$ cat src/rtl/mu_sweep_gen.sv
// Logistic-map mu generator: preset lookup or linear sweep.
// Emits a prescaled calc_en strobe and first-iteration flag per point.
module mu_sweep_gen #(
   parameter int MU_W    = 18,
   parameter int DIV_W   = 16,
   parameter int DWELL_W = 12,
   parameter int CNT_W   = 10
) (
   input  logic               CLK,
   input  logic               RST,
   input  logic               start,
   input  logic               stop,
   input  logic               mode,
   input  logic [3:0]         preset_sel,
   input  logic [MU_W-1:0]    mu_start,
   input  logic [MU_W-1:0]    mu_step,
   input  logic [CNT_W-1:0]   num_steps,
   input  logic [DWELL_W-1:0] dwell,
   input  logic [DIV_W-1:0]   div,
   output logic [MU_W-1:0]    mu,
   output logic               calc_en,
   output logic               first_iter,
   output logic [CNT_W-1:0]   step_idx,
   output logic               busy,
   output logic               done
);

   typedef enum logic {IDLE, RUN} state_t;

   // 18-bit reference codes, left-aligned into MU_W bits
   function automatic logic [MU_W-1:0] preset_mu(input logic [3:0] sel);
      logic [17:0]     code;
      logic [MU_W-1:0] r;
      case (sel)
         4'd0:    code = 18'h0CCCC;
         4'd1:    code = 18'h13333;
         4'd2:    code = 18'h31999;
         4'd3:    code = 18'h37333;
         4'd4:    code = 18'h38CCD;
         4'd5:    code = 18'h390A4;
         4'd6:    code = 18'h390E5;
         4'd7:    code = 18'h39127;
         4'd8:    code = 18'h391EC;
         4'd9:    code = 18'h3947B;
         4'd10:   code = 18'h3FFFF;
         default: code = 18'h00000;
      endcase
      r = '0;
      for (int i = 0; i < MU_W; i++) begin
         if (i < 18) r[MU_W-1-i] = code[17-i];
      end
      return r;
   endfunction

   state_t             state_q, state_d;
   logic [MU_W-1:0]    mu_q, mu_d;
   logic               calc_en_q, calc_en_d;
   logic               first_q, first_d;
   logic [CNT_W-1:0]   step_idx_q, step_idx_d;
   logic               busy_q, busy_d;
   logic               done_q, done_d;
   logic [DIV_W-1:0]   pre_q, pre_d;
   logic [DWELL_W-1:0] dwc_q, dwc_d;
   logic [MU_W-1:0]    step_q, step_d;
   logic [CNT_W-1:0]   lst_q, lst_d;
   logic [DWELL_W-1:0] dwl_q, dwl_d;
   logic [DIV_W-1:0]   div_q, div_d;

   logic [DIV_W-1:0]   pre_nxt;
   logic [MU_W:0]      sum;
   logic [MU_W-1:0]    mu_sat;
   logic               last_pulse;
   logic               last_point;

   // Saturating mu increment and end-of-point / end-of-run detection
   always_comb begin
      sum        = {1'b0, mu_q} + {1'b0, step_q};
      mu_sat     = sum[MU_W] ? '1 : sum[MU_W-1:0];
      pre_nxt    = (pre_q == div_q) ? '0 : pre_q + 1'b1;
      last_pulse = calc_en_q && (dwc_q == dwl_q);
      last_point = (step_idx_q == lst_q);
   end

   // Next-state logic: run control, prescaler, dwell and point sequencing
   always_comb begin
      state_d    = state_q;
      mu_d       = mu_q;
      calc_en_d  = 1'b0;
      first_d    = 1'b0;
      step_idx_d = step_idx_q;
      busy_d     = busy_q;
      done_d     = 1'b0;
      pre_d      = pre_q;
      dwc_d      = dwc_q;
      step_d     = step_q;
      lst_d      = lst_q;
      dwl_d      = dwl_q;
      div_d      = div_q;
      case (state_q)
         IDLE: begin
            if (start && !stop) begin
               state_d    = RUN;
               busy_d     = 1'b1;
               mu_d       = mode ? mu_start : preset_mu(preset_sel);
               step_idx_d = '0;
               pre_d      = '0;
               dwc_d      = '0;
               step_d     = mu_step;
               div_d      = div;
               dwl_d      = (dwell == '0) ? '0 : dwell - 1'b1;
               lst_d      = (mode && num_steps != '0) ?
                            num_steps - 1'b1 : '0;
               calc_en_d  = (div == '0);
               first_d    = (div == '0);
            end
         end
         RUN: begin
            if (stop) begin
               state_d = IDLE;
               busy_d  = 1'b0;
            end else if (last_pulse && last_point) begin
               state_d = IDLE;
               busy_d  = 1'b0;
               done_d  = 1'b1;
               pre_d   = '0;
               dwc_d   = '0;
            end else begin
               pre_d = pre_nxt;
               if (last_pulse) begin
                  mu_d       = mu_sat;
                  step_idx_d = step_idx_q + 1'b1;
                  dwc_d      = '0;
               end else if (calc_en_q) begin
                  dwc_d = dwc_q + 1'b1;
               end
               calc_en_d = (pre_nxt == div_q);
               first_d   = calc_en_d && (dwc_d == '0);
            end
         end
         default: state_d = IDLE;
      endcase
   end

   // State and registered outputs
   always_ff @(posedge CLK or negedge RST) begin
      if (!RST) begin
         state_q    <= IDLE;
         mu_q       <= '0;
         calc_en_q  <= 1'b0;
         first_q    <= 1'b0;
         step_idx_q <= '0;
         busy_q     <= 1'b0;
         done_q     <= 1'b0;
         pre_q      <= '0;
         dwc_q      <= '0;
         step_q     <= '0;
         lst_q      <= '0;
         dwl_q      <= '0;
         div_q      <= '0;
      end else begin
         state_q    <= state_d;
         mu_q       <= mu_d;
         calc_en_q  <= calc_en_d;
         first_q    <= first_d;
         step_idx_q <= step_idx_d;
         busy_q     <= busy_d;
         done_q     <= done_d;
         pre_q      <= pre_d;
         dwc_q      <= dwc_d;
         step_q     <= step_d;
         lst_q      <= lst_d;
         dwl_q      <= dwl_d;
         div_q      <= div_d;
      end
   end

   assign mu         = mu_q;
   assign calc_en    = calc_en_q;
   assign first_iter = first_q;
   assign step_idx   = step_idx_q;
   assign busy       = busy_q;
   assign done       = done_q;

endmodule

$ cat config.mk
export PLATFORM = asap7
export DESIGN_NAME = mu_sweep_gen
export DESIGN_NICKNAME = d
export VERILOG_FILES = /design/src/rtl/mu_sweep_gen.sv
export SDC_FILE = /design/constraint.sdc
export NUM_CORES = 1
export LEC_CHECK = 0
export BUFFER_PORTS_ARGS = -buffer_cell BUFx2_ASAP7_75t_R
export CAP_MARGIN = 10
export CORE_MARGIN = 1
export CORE_UTILIZATION = 31
export CORNER = WC
export CTS_BUF_LIST = BUFx8_ASAP7_75t_R
export DETAILED_ROUTE_END_ITERATION = 6
export PLACE_DENSITY = 0.58
export SYNTH_ARGS = -nofsm -noshare
export SYNTH_HDL_FRONTEND = slang
export SYNTH_SLANG_ARGS = --single-unit
$ cat constraint.sdc
# times in ps, capacitances in fF
create_clock -name CLK -period 630 [get_ports CLK]
set_input_delay 189 -clock CLK [delete_from_list [all_inputs] [get_ports CLK]]
set_output_delay 189 -clock CLK [all_outputs]
set_load 5 [all_outputs]
# == Word-level counts from Yosys, hierarchy flattened ==
# Memory sizes are Yosys's and may differ from the RTL's.
# Index checks and enable logic that the tools add are counted.
# totals
ff_bits,117
mem_bits_ro,288
inputBits,83
output_inout_bits,32
elab_cells,90
mem_count,1
# op_classes
add_sub_neg,6
n_eq_ne,9
muxes,46
n_bitwise,1
n_reduce_logical,14
# mem_list
name,words,word_bits,rd,rd_ports_with_merged_regs,write_ports,line_no,source
(name not given),16,18,1,0,0,34,case (sel)
# op_table
operator,n
$mux W12,9
$mux W18,6
$mux W16,4
$mux W10,5
$pmux W18 S2,1
$eq A16 B16 Y1,2
$pmux W16 S2,1
$logic_not A12 Y1,2
$pmux W12 S2,1
$pmux W10 S2,1
$add A18 B18 Y19,1
$add A16 B1 Y16 const B,1
$logic_not A16 Y1,1
$mux W1,14
$add A12 B1 Y12 const B,1
$eq A12 B12 Y1,1
$sub A12 B1 Y12 const B,1
$add A10 B1 Y10 const B,1
$eq A10 B10 Y1,1
$reduce_bool A10 Y1,1
$sub A10 B1 Y10 const B,1
$pmux W1 S2,4
$ne A2 B2 Y1 const B,3
$reduce_and A2 Y1,3
other kinds (6),10

# == Depth between registers and ports, before layout ==
# Gate-level depths: netlist of the first run.
# depth
word_depth,11
ltp_mapped,14
ltp_nobuf,12

# == Worst setup path after synthesis of the first run ==
# OpenSTA, ideal clock, no wires.
# synth_path
path_type,register to register
start,reg pre_q[2]
end,reg first_q (netlist: first_iter)
setup_time_ps,33.1
arrival_time_ps,657.4
t_required_ps,596.9
path_slack_ps,-60.5
path_stages_with_launch,12
path_buffers,1
period_less_slack_ps,690.5
cell_sequence,DFFASRHQNx1 OR5x1 BUFx6f OR5x2 OR4x2 NAND2x1 AND4x1 AO21x1 AO21x1 AO32x1 AO31x2 AND2x4
# synth_between
elab_chain_len,7
elab_cells_between_ends,8
classes_between,add/sub: 1; eq/ne: 2; mux: 4; reduce/logical: 1
# synth_lines
item,line_no,source
"start, declared",62,"logic [DIV_W-1:0] pre_q, pre_d;"
"start signal, assigned",168,pre_q <= pre_d;
$add A16 B1 Y16 or $eq A16 B16 Y1 (tied branches),79,pre_nxt = (pre_q == div_q) ? '0 : pre_q + 1'b1;
$mux W16 (*),79,
$eq A16 B16 Y1 (*),136,calc_en_d = (pre_nxt == div_q);
$logic_and A1 B1 Y1 (*),137,first_d = calc_en_d && (dwc_d == '0);
$mux W1 (*),121,end else if (last_pulse && last_point) begin
$mux W1 (*),118,if (stop) begin
$pmux W1 S2 (*),99,case (state_q)
named net first_d,58,"logic first_q, first_d;"
"end signal, assigned",164,first_q <= first_d;
"end, declared",58,
# The timed path passes the listed nets; every way through them passes the cells marked *.
# A chain may end at the register's enable or synchronous reset.

# == Final worst setup path of the first run ==
# layout_path
start,reg pre_q[0]
end,reg first_q (netlist: first_iter)
# The elaborated chain is that of the path after synthesis.

==> results by group, run 1 <==
Drt
  – Drt pass-1 iters: 4
  – Drt via density: 6.99
  – Routed WL: 3.06 mm
  – Via count: 9886
  – ANT nets after route: 0
  – WL per Instance: 2.16 um
  – Post-route DRC violation count: 0
  – Initial DRC count: 216

Final layout
  – Fill cells: 2059
  – Synthesis-to-layout area growth: 22.8%
  – ANT cells: 0
  – Register area: 44.4 um2
  – Layout cell share with drive strength beyond 1: 0.415
  – # nets final: 1338
  – Final cell count without fillers: 1414
  – Area of the multi-input gates: 73.8 um2
  – Most frequent cells in the layout: BUFx2, DFFASRHQNx1, TIEHIx1, AO21x1, INVx1
  – Commonest non-fill, non-tap cell in the layout: BUFx2

Clock tree
  – CTS Root Cell: BUFx8
  – Clock sink count: 117
  – Hold-fix buffers, CTS: 0
  – Reg clk slew, reported paths: 23 ps
  – Total CTS buffers: 17
  – CTS tree: built
  – CTS H-Tree Depth: 4
  – Clock tree buffer depth: 2
  – Skew-Pair Late Insertion Delay: 97 ps

Global route
  – Vias in the first global route: 8961
  – Grt ovf: 0
  – First-pass GRT wire length: 4.72 mm
  – Tot GR Track Use: 0.0771
  – Largest net degree at the start of global routing: 53

Min path
  – Worst hold-check path type: reg2reg
  – Min-delay src: lst_q[8]

Die
  – Std cell rows: 74
  – Die area: 490 um2
  – IO Count: 115
  – Core area: 401 um2
  – Die W: 22.1 um
  – Initial Util: 0.313
  – Die Y: 22.1 um

Critical path
  – Most common cell on crit path: AO21x1
  – Crit path cell chain: OR5x1, OR5x2, OR4x2, OR2x6, AND4x1, AO21x1, AO21x1, AO32x1, AO31x2, AND2x4
  – Critical Path Source: pre_q[0]
  – Crit-path slowest cell: DFFASRHQNx1
  – CP Class: reg2reg
  – CP max FO: 5
  – Reg2reg start: pre_q[0]
  – Critical path buffer and inverter count: 0
  – Critical Path AT: 719 ps
  – Setup crit start kind: flop
  – Slowest stage delay, CP: 116 ps
  – Crit path capture type: flop
  – Crit path max-delay family: simple AND/OR/NAND/NOR gates
  – Critical path data required time: 717 ps

Synthesis
  – Register area share after synthesis: 0.353
  – Post-synth top flop: DFFASRHQNx1
  – Post-synthesis sequential element count: 117
  – Async SR Flop Fraction: 1.00
  – Yosys warnings: 1
  – Mapped Avg Cell Area: 0.136 um2
  – Library cells used by synthesis: 43
  – Netlist Area Pre-Place: 126 um2
  – Mapped Cells: 922

Place
  – Post-DP HPWL: 2.37 mm
  – GP Congestion: 0.577
  – Count of input and output buffers: 114
  – Cells after DPL: 1369

STA
  – Final Skew: 10.1 ps
  – FMAX: 1580 MHz
  – Setup TNS: -1.76 ps
  – Slew at the pin closest to its max-slew limit: 182 ps
  – Endpoints failing setup: 1
  – Rel. slew slack: 0.432
  – Tmin final: 632 ps
  – Max-slew violations: 0
  – Unrepaired setup endpoints after global routing: yes
  – Final worst setup slack: -1.76 ps
  – Final Hold Viols: 0
  – Final Cycle Share: 1.00

Job
  – Max_cap viols: 0

Run status
  – Status: finished, violations left
  – Failing checks: setup timing

Power
  – Leakage: 1570 nW
  – Maximum VDD drop: 1.55 mV
  – PwrDens: 5490 nW/um2
[where the power goes]
part           switching [mW]  internal (mW)
clock network          0.0698         0.0880
logic                   0.214          0.239
registers              0.0411          0.193
[registers in the layout (all words and copies together), names as in the netlist]
name,cells
done,1
busy,1
dwc_q,12
div_q,16
calc_en,1
dwl_q,12
first_iter,1
step_q,18
state_q,1
step_idx,10
mu,18
pre_q,16
lst_q,10
[worst reg2reg max path: cells and delay by family, from the launching register on]
family / cells / stage delay [ps]
AND/OR/NAND/NOR: 6 / 366
AO/OA/AOI/OAI: 4 / 145
flip-flops: 1 / 116
[per-layer routing]
| metal | vias up | GRT usage | routed length [um] |
|---|---|---|---|
| M4 | 108 | 0.0224 | 223 |
| M6 | 0 | 0 | 0 |
| M1 | 3770 | - | - |
| M7 | - | 0 | 0 |
| M5 | 0 | 0.0268 | 131 |
| M2 | 5576 | 0.187 | 1280 |
| M3 | 432 | 0.143 | 1430 |
[path summary, 6_finish.rpt]
| check | slack [ps] | end | cells past startpoint |
|---|---|---|---|
| worst max register to register | -2 | first_iter | 10 |
| worst min register to register | 86 | lst_q[8] | 1 |
| worst max-delay path | -2 | first_iter | 10 |
| worst min-delay path | 86 | lst_q[8] | 1 |
| max in group asynchronous | 370 | div_q[14] | 2 |
| min in group asynchronous | 106 | step_q[16] | 1 |
[through the flow]
step                setup WS, ps  power, mW  hold slack, ps  utilization  area, um2
floorplan                  -51.7      0.593            83.7            -        131
global placement            2.31      0.686            87.0        0.371        149
detailed placement         -6.71      0.686            87.5        0.371        149
CTS                        -9.00      0.846            87.5        0.382        153
global route               -16.9      0.882            89.6        0.385        154
finish                     -1.76      0.847            86.2        0.385        154
[area by class of cell]
| class | instances | area share |
|---|---|---|
| clock buffers | 20 | 0.0227 |
| clock inverters | 11 | 0.00472 |
| inverters | 83 | 0.0235 |
| multi-input cells | 668 | 0.478 |
| flip-flops and latches | 117 | 0.287 |
| well taps | 148 | 0.0280 |
| tie cells | 117 | 0.0332 |
| repair buffers | 250 | 0.122 |
[kinds of logic (layout without fill, tap and decap cells)]
| group | Yosys count | after routing | share of synthesized area |
|---|---|---|---|
| xor+xnor | 90 | 90 | 0.115 |
| simple gates | 270 | 270 | 0.198 |
| compound gates | 290 | 290 | 0.253 |
| flops | 117 | 117 | 0.353 |
| fa+ha+maj | 18 | 18 | 0.0194 |
| buf+inv | 136 | 364 | 0.0618 |
| other cells | 1 | 117 | 0.000348 |
[cell usage after synthesis, drive strengths merged (2+ instances only)]
cell type    n  area (um2)
OR4         15        1.56
AOI221       3       0.612
AOI21       11        1.28
NOR3         2       0.321
OR3         40        3.50
OAI22       16        2.33
OA211       15        1.75
AOI22        2       0.292
OR5          5       0.598
AO21       112        9.80
OA21        51        5.21
AND5         6       0.700
XOR2        39        6.25
AND2        33        2.95
AO32         7       0.816
OR2         30        2.74
BUF         53        4.14
XNOR2       51        8.18
OAI21       40        4.67
AND3        38        3.32
MAJ         17        2.23
INV         83        3.63
AO221       17        2.48
AO22         7       0.919
AOI211       5       0.875
DFFASRHQN  117        44.4
AND4        16        1.63
OA31         2       0.437
NAND2       41        3.59
NOR2        43        3.76
[timing repair]
action	CTS	global route
pin swaps	10	14
setup buffers	3	11
gates cloned	0	0
setup endpoints to repair	1	6
gates resized for setup	1	2
No activity file was read; power rests on OpenSTA's default activity.
==> run 2, diff against run 1 <==
Settings changed: CORE_ASPECT_RATIO from default to 0.75.
==> run 2 against run 1 <==
Compared with the run above: the run still ends with setup timing unresolved; clock skew is 1.3 ps lower; wire length is 4.6% higher; global-route usage rose by 0.13 points; clock power about the same; register-to-register slack lost 12 ps; via count rose by 0.91%; total power shrank 0.57%; maximum frequency shrank 1.8%; utilization down 0.26 points; non-clock buffer count down 6; critical path type unchanged.
==> results by group, run 2 (synthesis results as in run 1) <==
STA
  – Final Skew: 8.80 ps (-1.26 ps)
  – FMAX: 1550 MHz (-1.8%)
  – Final Cycle Share: 1.02 (+0.0183)
  – Final Hold Viols: 0 (unchanged)
  – Max-slew violations: 0 (unchanged)
  – Tmin final: 643 ps (+11.5 ps)
  – Final worst setup slack: -13.3 ps (-11.5 ps)
  – Slew at the pin closest to its max-slew limit: 206 ps (+24.2 ps)
  – Endpoints failing setup: 1 (unchanged)
  – Unrepaired setup endpoints after global routing: yes
  – Rel. slew slack: 0.357 (-0.0755)
  – WHS: 87.3 ps (+1.15 ps)

Die
  – IO Count: 115 (unchanged)
  – Core area: 401 um2 (about the same)
  – Std cell rows: 64 (-14%)
  – Die Y: 19.4 um (-12%)
  – Die W: 25.3 um (+14%)
  – Initial Util: 0.313 (about the same)
  – Die area: 491 um2 (+0.17%)

Run status
  – Status: finished, violations left
  – Failing checks: setup timing

Critical path
  – Capture point of the worst reg-to-reg path: first_iter
  – CP Class: reg2reg
  – Most common cell on crit path: XNOR2x2
  – Crit path max-delay family: simple AND/OR/NAND/NOR gates
  – Critical Path AT: 705 ps (-14 ps)
  – Reg2reg start: pre_q[0]
  – CP max FO: 4 (-1)
  – Critical path buffer and inverter count: 0 (unchanged)
  – Crit path capture type: flop
  – Setup crit start kind: flop
  – Crit path cell chain: OR5x1, OR5x2, OR2x2, NOR2x1, XNOR2x2, NAND2x1, XNOR2x2, AND5x1, AO31x2, AND2x4
  – Critical path data required time: 692 ps (-25 ps)
  – R2R Setup Slk: -13 ps (-12 ps)
  – Slowest stage delay, CP: 113 ps (-3 ps)
  – Crit-path slowest cell: DFFASRHQNx1
  – Critical Path Source: pre_q[0]
  – R2R depth: 10 (unchanged)

Global route
  – Vias in the first global route: 8877 (-0.94%)
  – Largest net degree at the start of global routing: 53 (unchanged)
  – First-pass GRT wire length: 4.83 mm (+2.3%)
  – Tot GR Track Use: 0.0785 (+0.00134)
  – Grt ovf: 0 (unchanged)

Final layout
  – Fill cells: 1995 (-3.1%)
  – Commonest non-fill, non-tap cell in the layout: BUFx2
  – Synthesis-to-layout area growth: 21.9%
  – # nets final: 1332 (-0.45%)
  – Layout cell share with drive strength beyond 1: 0.412 (-0.00279)
  – Util after Layout: 0.382 (-0.00261)
  – Most frequent cells in the layout: BUFx2, DFFASRHQNx1, TIEHIx1, AO21x1, INVx1
  – ANT cells: 0 (unchanged)

Clock tree
  – Skew-Pair Late Insertion Delay: 95 ps (-2 ps)
  – Clock sink count: 117 (unchanged)
  – CTS tree: built
  – Clock tree buffer depth: 2 (unchanged)
  – Total CTS buffers: 17 (unchanged)
  – CTS Root Cell: BUFx8
  – CTS H-Tree Depth: 4 (unchanged)
  – Reg clk slew, reported paths: 23 ps (about the same)

Power
  – Maximum VDD drop: 1.78 mV (+15%)
  – Sequential power share: 0.279 (+0.002)
  – Clock share of power: 0.185 (-0.002)
  – PwrDens: 5490 nW/um2 (+0.14%)
  – Internal power: 0.513 mW (-1.4%)
  – Combinational share of power: 0.536 (about the same)
  – Sw Pwr: 0.328 mW (+0.71%)
  – Leakage: 1570 nW (-0.20%)
  – Sw frac: 0.389 (+0.00494)

Drt
  – Post-route DRC violation count: 0 (unchanged)
  – Drt pass-1 iters: 4 (unchanged)
  – Via count: 9976 (+0.91%)
  – Drt via density: 7.19 (+2.8%)
  – Initial DRC count: 316 (+46%)
  – Routed WL: 3.20 mm (+4.6%)
  – ANT nets after route: 0 (unchanged)
  – WL per Instance: 2.30 um (+6.5%)

Min path
  – Min-delay src: lst_q[2]
  – WHS Path Cells: 1 (unchanged)
  – Worst hold-check path type: reg2reg
  – WHS Endpoint: lst_q[2]

Place
  – Post-DP HPWL: 2.45 mm (+3.5%)
  – Count of input and output buffers: 114 (unchanged)
  – GP Congestion: 0.589 (+2.1%)

Job
  – Max_cap viols: 0 (unchanged)
run 2: cell types whose count changed in the layout (fill, tap and decap cells not counted), moves of 2 or more:
cell / previous run / this run
BUFx6f: 6 / 8
BUFx2: 235 / 225
INVx3: 1 / 3
BUFx3: 6 / 8
run 2: power by group through the flow:
stage          Sequential, mW  Clock [mW]  Combinational (mW)
3_5_place_dp            0.238           0               0.446
4_1_cts                 0.236       0.157               0.448
2_1_floorplan           0.241           0               0.352
3_3_place_gp            0.238           0               0.445
6_report                0.235       0.156               0.451
5_1_grt                 0.239       0.164               0.470
run 2: timing repair:
item	4_1_cts	5_1_grt
gates resized for setup	0	5
pin swaps	1	4
gates cloned	0	0
hold buffers	0	0
endpoints found under the setup margin	1	8
setup buffers	1	6
run 2: worst max path at each step:
stage	end	cells after the start
floorplan	first_iter	11
global route	first_iter	11
global placement	first_iter	11
detailed placement	first_iter	10
finish	first_iter	10
CTS	first_iter	11
run 2: layout make-up:
cell class	instances	area, um2	share of cell area
multi-input cells	668	73.7	0.481
flip-flops and latches	117	44.4	0.289
repair buffers	244	18.6	0.121
tie cells	117	5.12	0.0334
well taps	128	3.73	0.0244
inverters	83	3.63	0.0237
clock buffers	19	3.32	0.0217
clock inverters	12	0.773	0.00504
run 2: stage by stage:
step                area, um2  cells  setup slack (ps)  TNS [ps]  power [mW]
floorplan                 131   1038             -51.7      -177       0.593
global placement          148   1350            -0.870    -0.870       0.683
detailed placement        148   1350             -5.99     -5.99       0.684
CTS                       153   1382             -7.41     -7.41       0.841
global route              153   1388             -18.8     -18.8       0.873
finish                    153   1388             -13.3     -13.3       0.842
run 2: per-layer routing:
layer	GRT usage	vias to the layer above	routed length, um
M1	-	3758	-
M3	0.131	604	1350
M6	0	0	0
M2	0.208	5538	1400
M7	0	-	0
M5	0.0232	0	103
M4	0.0257	76	339
run 2: worst register-to-register path, stage by stage (launching register included):
cell and delay [ps]:
DFFASRHQNx1 113, OR5x1 79, OR5x2 98, OR2x2 46
NOR2x1 21, XNOR2x2 58, NAND2x1 22, XNOR2x2 37
AND5x1 69, AO31x2 42, AND2x4 28
==> run 3, diff against run 2 <==
Settings changed: CELL_PAD_IN_SITES_DETAIL_PLACEMENT from default to 2, CELL_PAD_IN_SITES_GLOBAL_PLACEMENT from default to 2, PLACE_DENSITY 0.58 to 0.77.
==> run 3 against run 2 <==
Compared with the run above: the flow still finishes with violations (setup timing); clock power grew 6%; critical path depth did not move; maximum frequency rose by 1.1%; sequential share of layout area is 0.27 points lower; register-to-register slack improved by 7 ps; worst hold slack got worse by 0.084 ps; largest cell class unchanged.
==> results by group, run 3 (synthesis results as in run 1) <==
STA
  – WHS: 87.2 ps (-0.0839 ps)
  – FMAX: 1570 MHz (+1.1%)
  – Max-slew violations: 0 (unchanged)
  – Setup TNS: -6.02 ps (+7.28 ps)
  – Final Cycle Share: 1.01 (-0.0116)
  – Tmin final: 636 ps (-7.28 ps)
  – Unrepaired setup endpoints after global routing: yes
  – Final Skew: 7.06 ps (-1.74 ps)
  – Final worst setup slack: -6.02 ps (+7.28 ps)
  – Final Hold Viols: 0 (unchanged)
  – Rel. slew slack: 0.302 (-0.0544)
  – Slew at the pin closest to its max-slew limit: 223 ps (+17.4 ps)
  – Endpoints failing setup: 1 (unchanged)

Die
  – Die area: 491 um2 (unchanged)
  – IO Count: 115 (unchanged)
  – Initial Util: 0.313 (unchanged)
  – Die W: 25.3 um (unchanged)
  – Core area: 401 um2 (unchanged)
  – Std cell rows: 64 (unchanged)
  – Die Y: 19.4 um (unchanged)

Drt
  – Initial DRC count: 246 (-22%)
  – Sum of routed wire segments on M2: 1.59 mm (+13%)
  – ANT nets after route: 0 (unchanged)
  – DR WL M3: 1.59 mm (+17%)
  – WL per Instance: 2.52 um (+9.4%)
  – Post-route DRC violation count: 0 (unchanged)
  – M4 Wirelength: 259 um (-24%)
  – Routed WL: 3.55 mm (+11%)
  – Drt via density: 7.28 (+1.3%)
  – Drt pass-1 iters: 4 (unchanged)
  – Via count: 10.2k (+2.7%)

Place
  – Count of input and output buffers: 114 (unchanged)
  – Post-DP HPWL: 2.77 mm (+13%)
  – GP Congestion: 0.585 (-0.76%)
  – Dpl cell area: 149 um2 (+0.36%)

Global route
  – Tot GR Track Use: 0.0873 (+0.00888)
  – Grt ovf: 0 (unchanged)
  – First-pass GRT wire length: 5.36 mm (+11%)
  – Vias in the first global route: 9627 (+8.4%)
  – Largest net degree at the start of global routing: 56 (+5.7%)

Min path
  – Worst hold-check path type: reg2reg

Critical path
  – Crit path max-delay family: simple AND/OR/NAND/NOR gates
  – Critical path buffer and inverter count: 1 (+1)
  – Slowest stage delay, CP: 106 ps (-8 ps)
  – Crit-path slowest cell: DFFASRHQNx1
  – CP max FO: 4 (unchanged)
  – Crit path cell chain: OR5x1, BUFx3, OR3x1, OR2x2, AND3x1, XOR2x2, AND5x1, AND5x1, AO31x2, AND2x4
  – Setup crit start kind: flop
  – Crit path capture type: flop
  – Critical path data required time: 691 ps (about the same)
  – Critical Path AT: 697 ps (-8 ps)
  – Most common cell on crit path: AND5x1
  – CP Class: reg2reg

Job
  – Max_cap viols: 0 (unchanged)

Final layout
  – Layout cell share with drive strength beyond 1: 0.423 (+0.0106)
  – Most frequent cells in the layout: BUFx2, DFFASRHQNx1, TIEHIx1, AO21x1, INVx1
  – Synthesis-to-layout area growth: 23.1%
  – # nets final: 1349 (+1.3%)
  – Commonest non-fill, non-tap cell in the layout: BUFx2
  – Fin area: 155 um2 (+0.93%)
  – ANT cells: 0 (unchanged)

Clock tree
  – Clock sink count: 117 (unchanged)
  – Skew-Pair Late Insertion Delay: 94 ps (about the same)
  – CTS H-Tree Depth: 4 (unchanged)
  – CTS Root Cell: BUFx8
  – Reg clk slew, reported paths: 25 ps (+2 ps)
  – CTS tree: built
  – Total CTS buffers: 17 (unchanged)
  – Clock tree buffer depth: 2 (unchanged)
  – Hold-fix buffers, CTS: 0 (unchanged)

Power
  – Leakage: 1590 nW (+1.2%)
  – Maximum VDD drop: 1.46 mV (-18%)
  – PwrDens: 5590 nW/um2 (+1.8%)

Run status
  – Status: finished, violations left
  – Failing checks: setup timing
-- run 3: changes by cell type in the layout (fill, tap and decap cells not counted), sizes merged --
cell,delta
BUF,+18
-- run 3: metal layers --
metal  share of wire  global-route usage  up-vias
M6                 0                   0        0
M7                 0                   0        -
M1                 -                   -     3793
M3              0.45               0.158      465
M2              0.45               0.223     5893
M4             0.073              0.0262       90
M5             0.032              0.0214        0
-- run 3: power by group --
group          internal [mW]  switching, mW  leakage (nW)  total (mW)
combinational          0.241          0.223          1250       0.466
sequential             0.193         0.0404           258       0.234
clock                 0.0900         0.0759          80.5       0.166
-- run 3: per-stage QoR --
stage	util	total power, mW	instances	worst slack (ps)
2_1_floorplan	-	0.593	1038	-51.7
3_3_place_gp	0.371	0.687	1359	0.404
3_5_place_dp	0.371	0.694	1359	-9.24
4_1_cts	0.383	0.865	1395	-6.94
5_1_grt	0.386	0.900	1406	-21.8
6_report	0.386	0.865	1406	-6.02
-- run 3: cell type report --
cell class / instances / area [um2]
repair buffers: 261 / 19.7
inverters: 83 / 3.63
multi-input cells: 668 / 73.7
clock inverters: 12 / 0.948
flip-flops and latches: 117 / 44.4
tie cells: 117 / 5.12
fillers: 2458 / 247
clock buffers: 20 / 3.50
well taps: 128 / 3.73
-- run 3: worst paths after layout --
kind / from / end / slack, ps / cells past startpoint
worst max-delay path: pre_q[3] / first_iter / -6 / 10
worst min-delay path: dwl_q[6] / dwl_q[6] / 87 / 1
worst max register to register: pre_q[3] / first_iter / -6 / 10
worst min register to register: dwl_q[6] / dwl_q[6] / 87 / 1
max in group asynchronous: RST / lst_q[1] / 385 / 2
min in group asynchronous: RST / div_q[6] / 108 / 1
-- run 3: what timing repair did --
action                                  4_1_cts  5_1_grt
endpoints found under the setup margin        2       10
endpoints found under the hold margin         0        0
setup buffers                                 5       11
gates resized for setup                       4        2
pin swaps                                     4       12
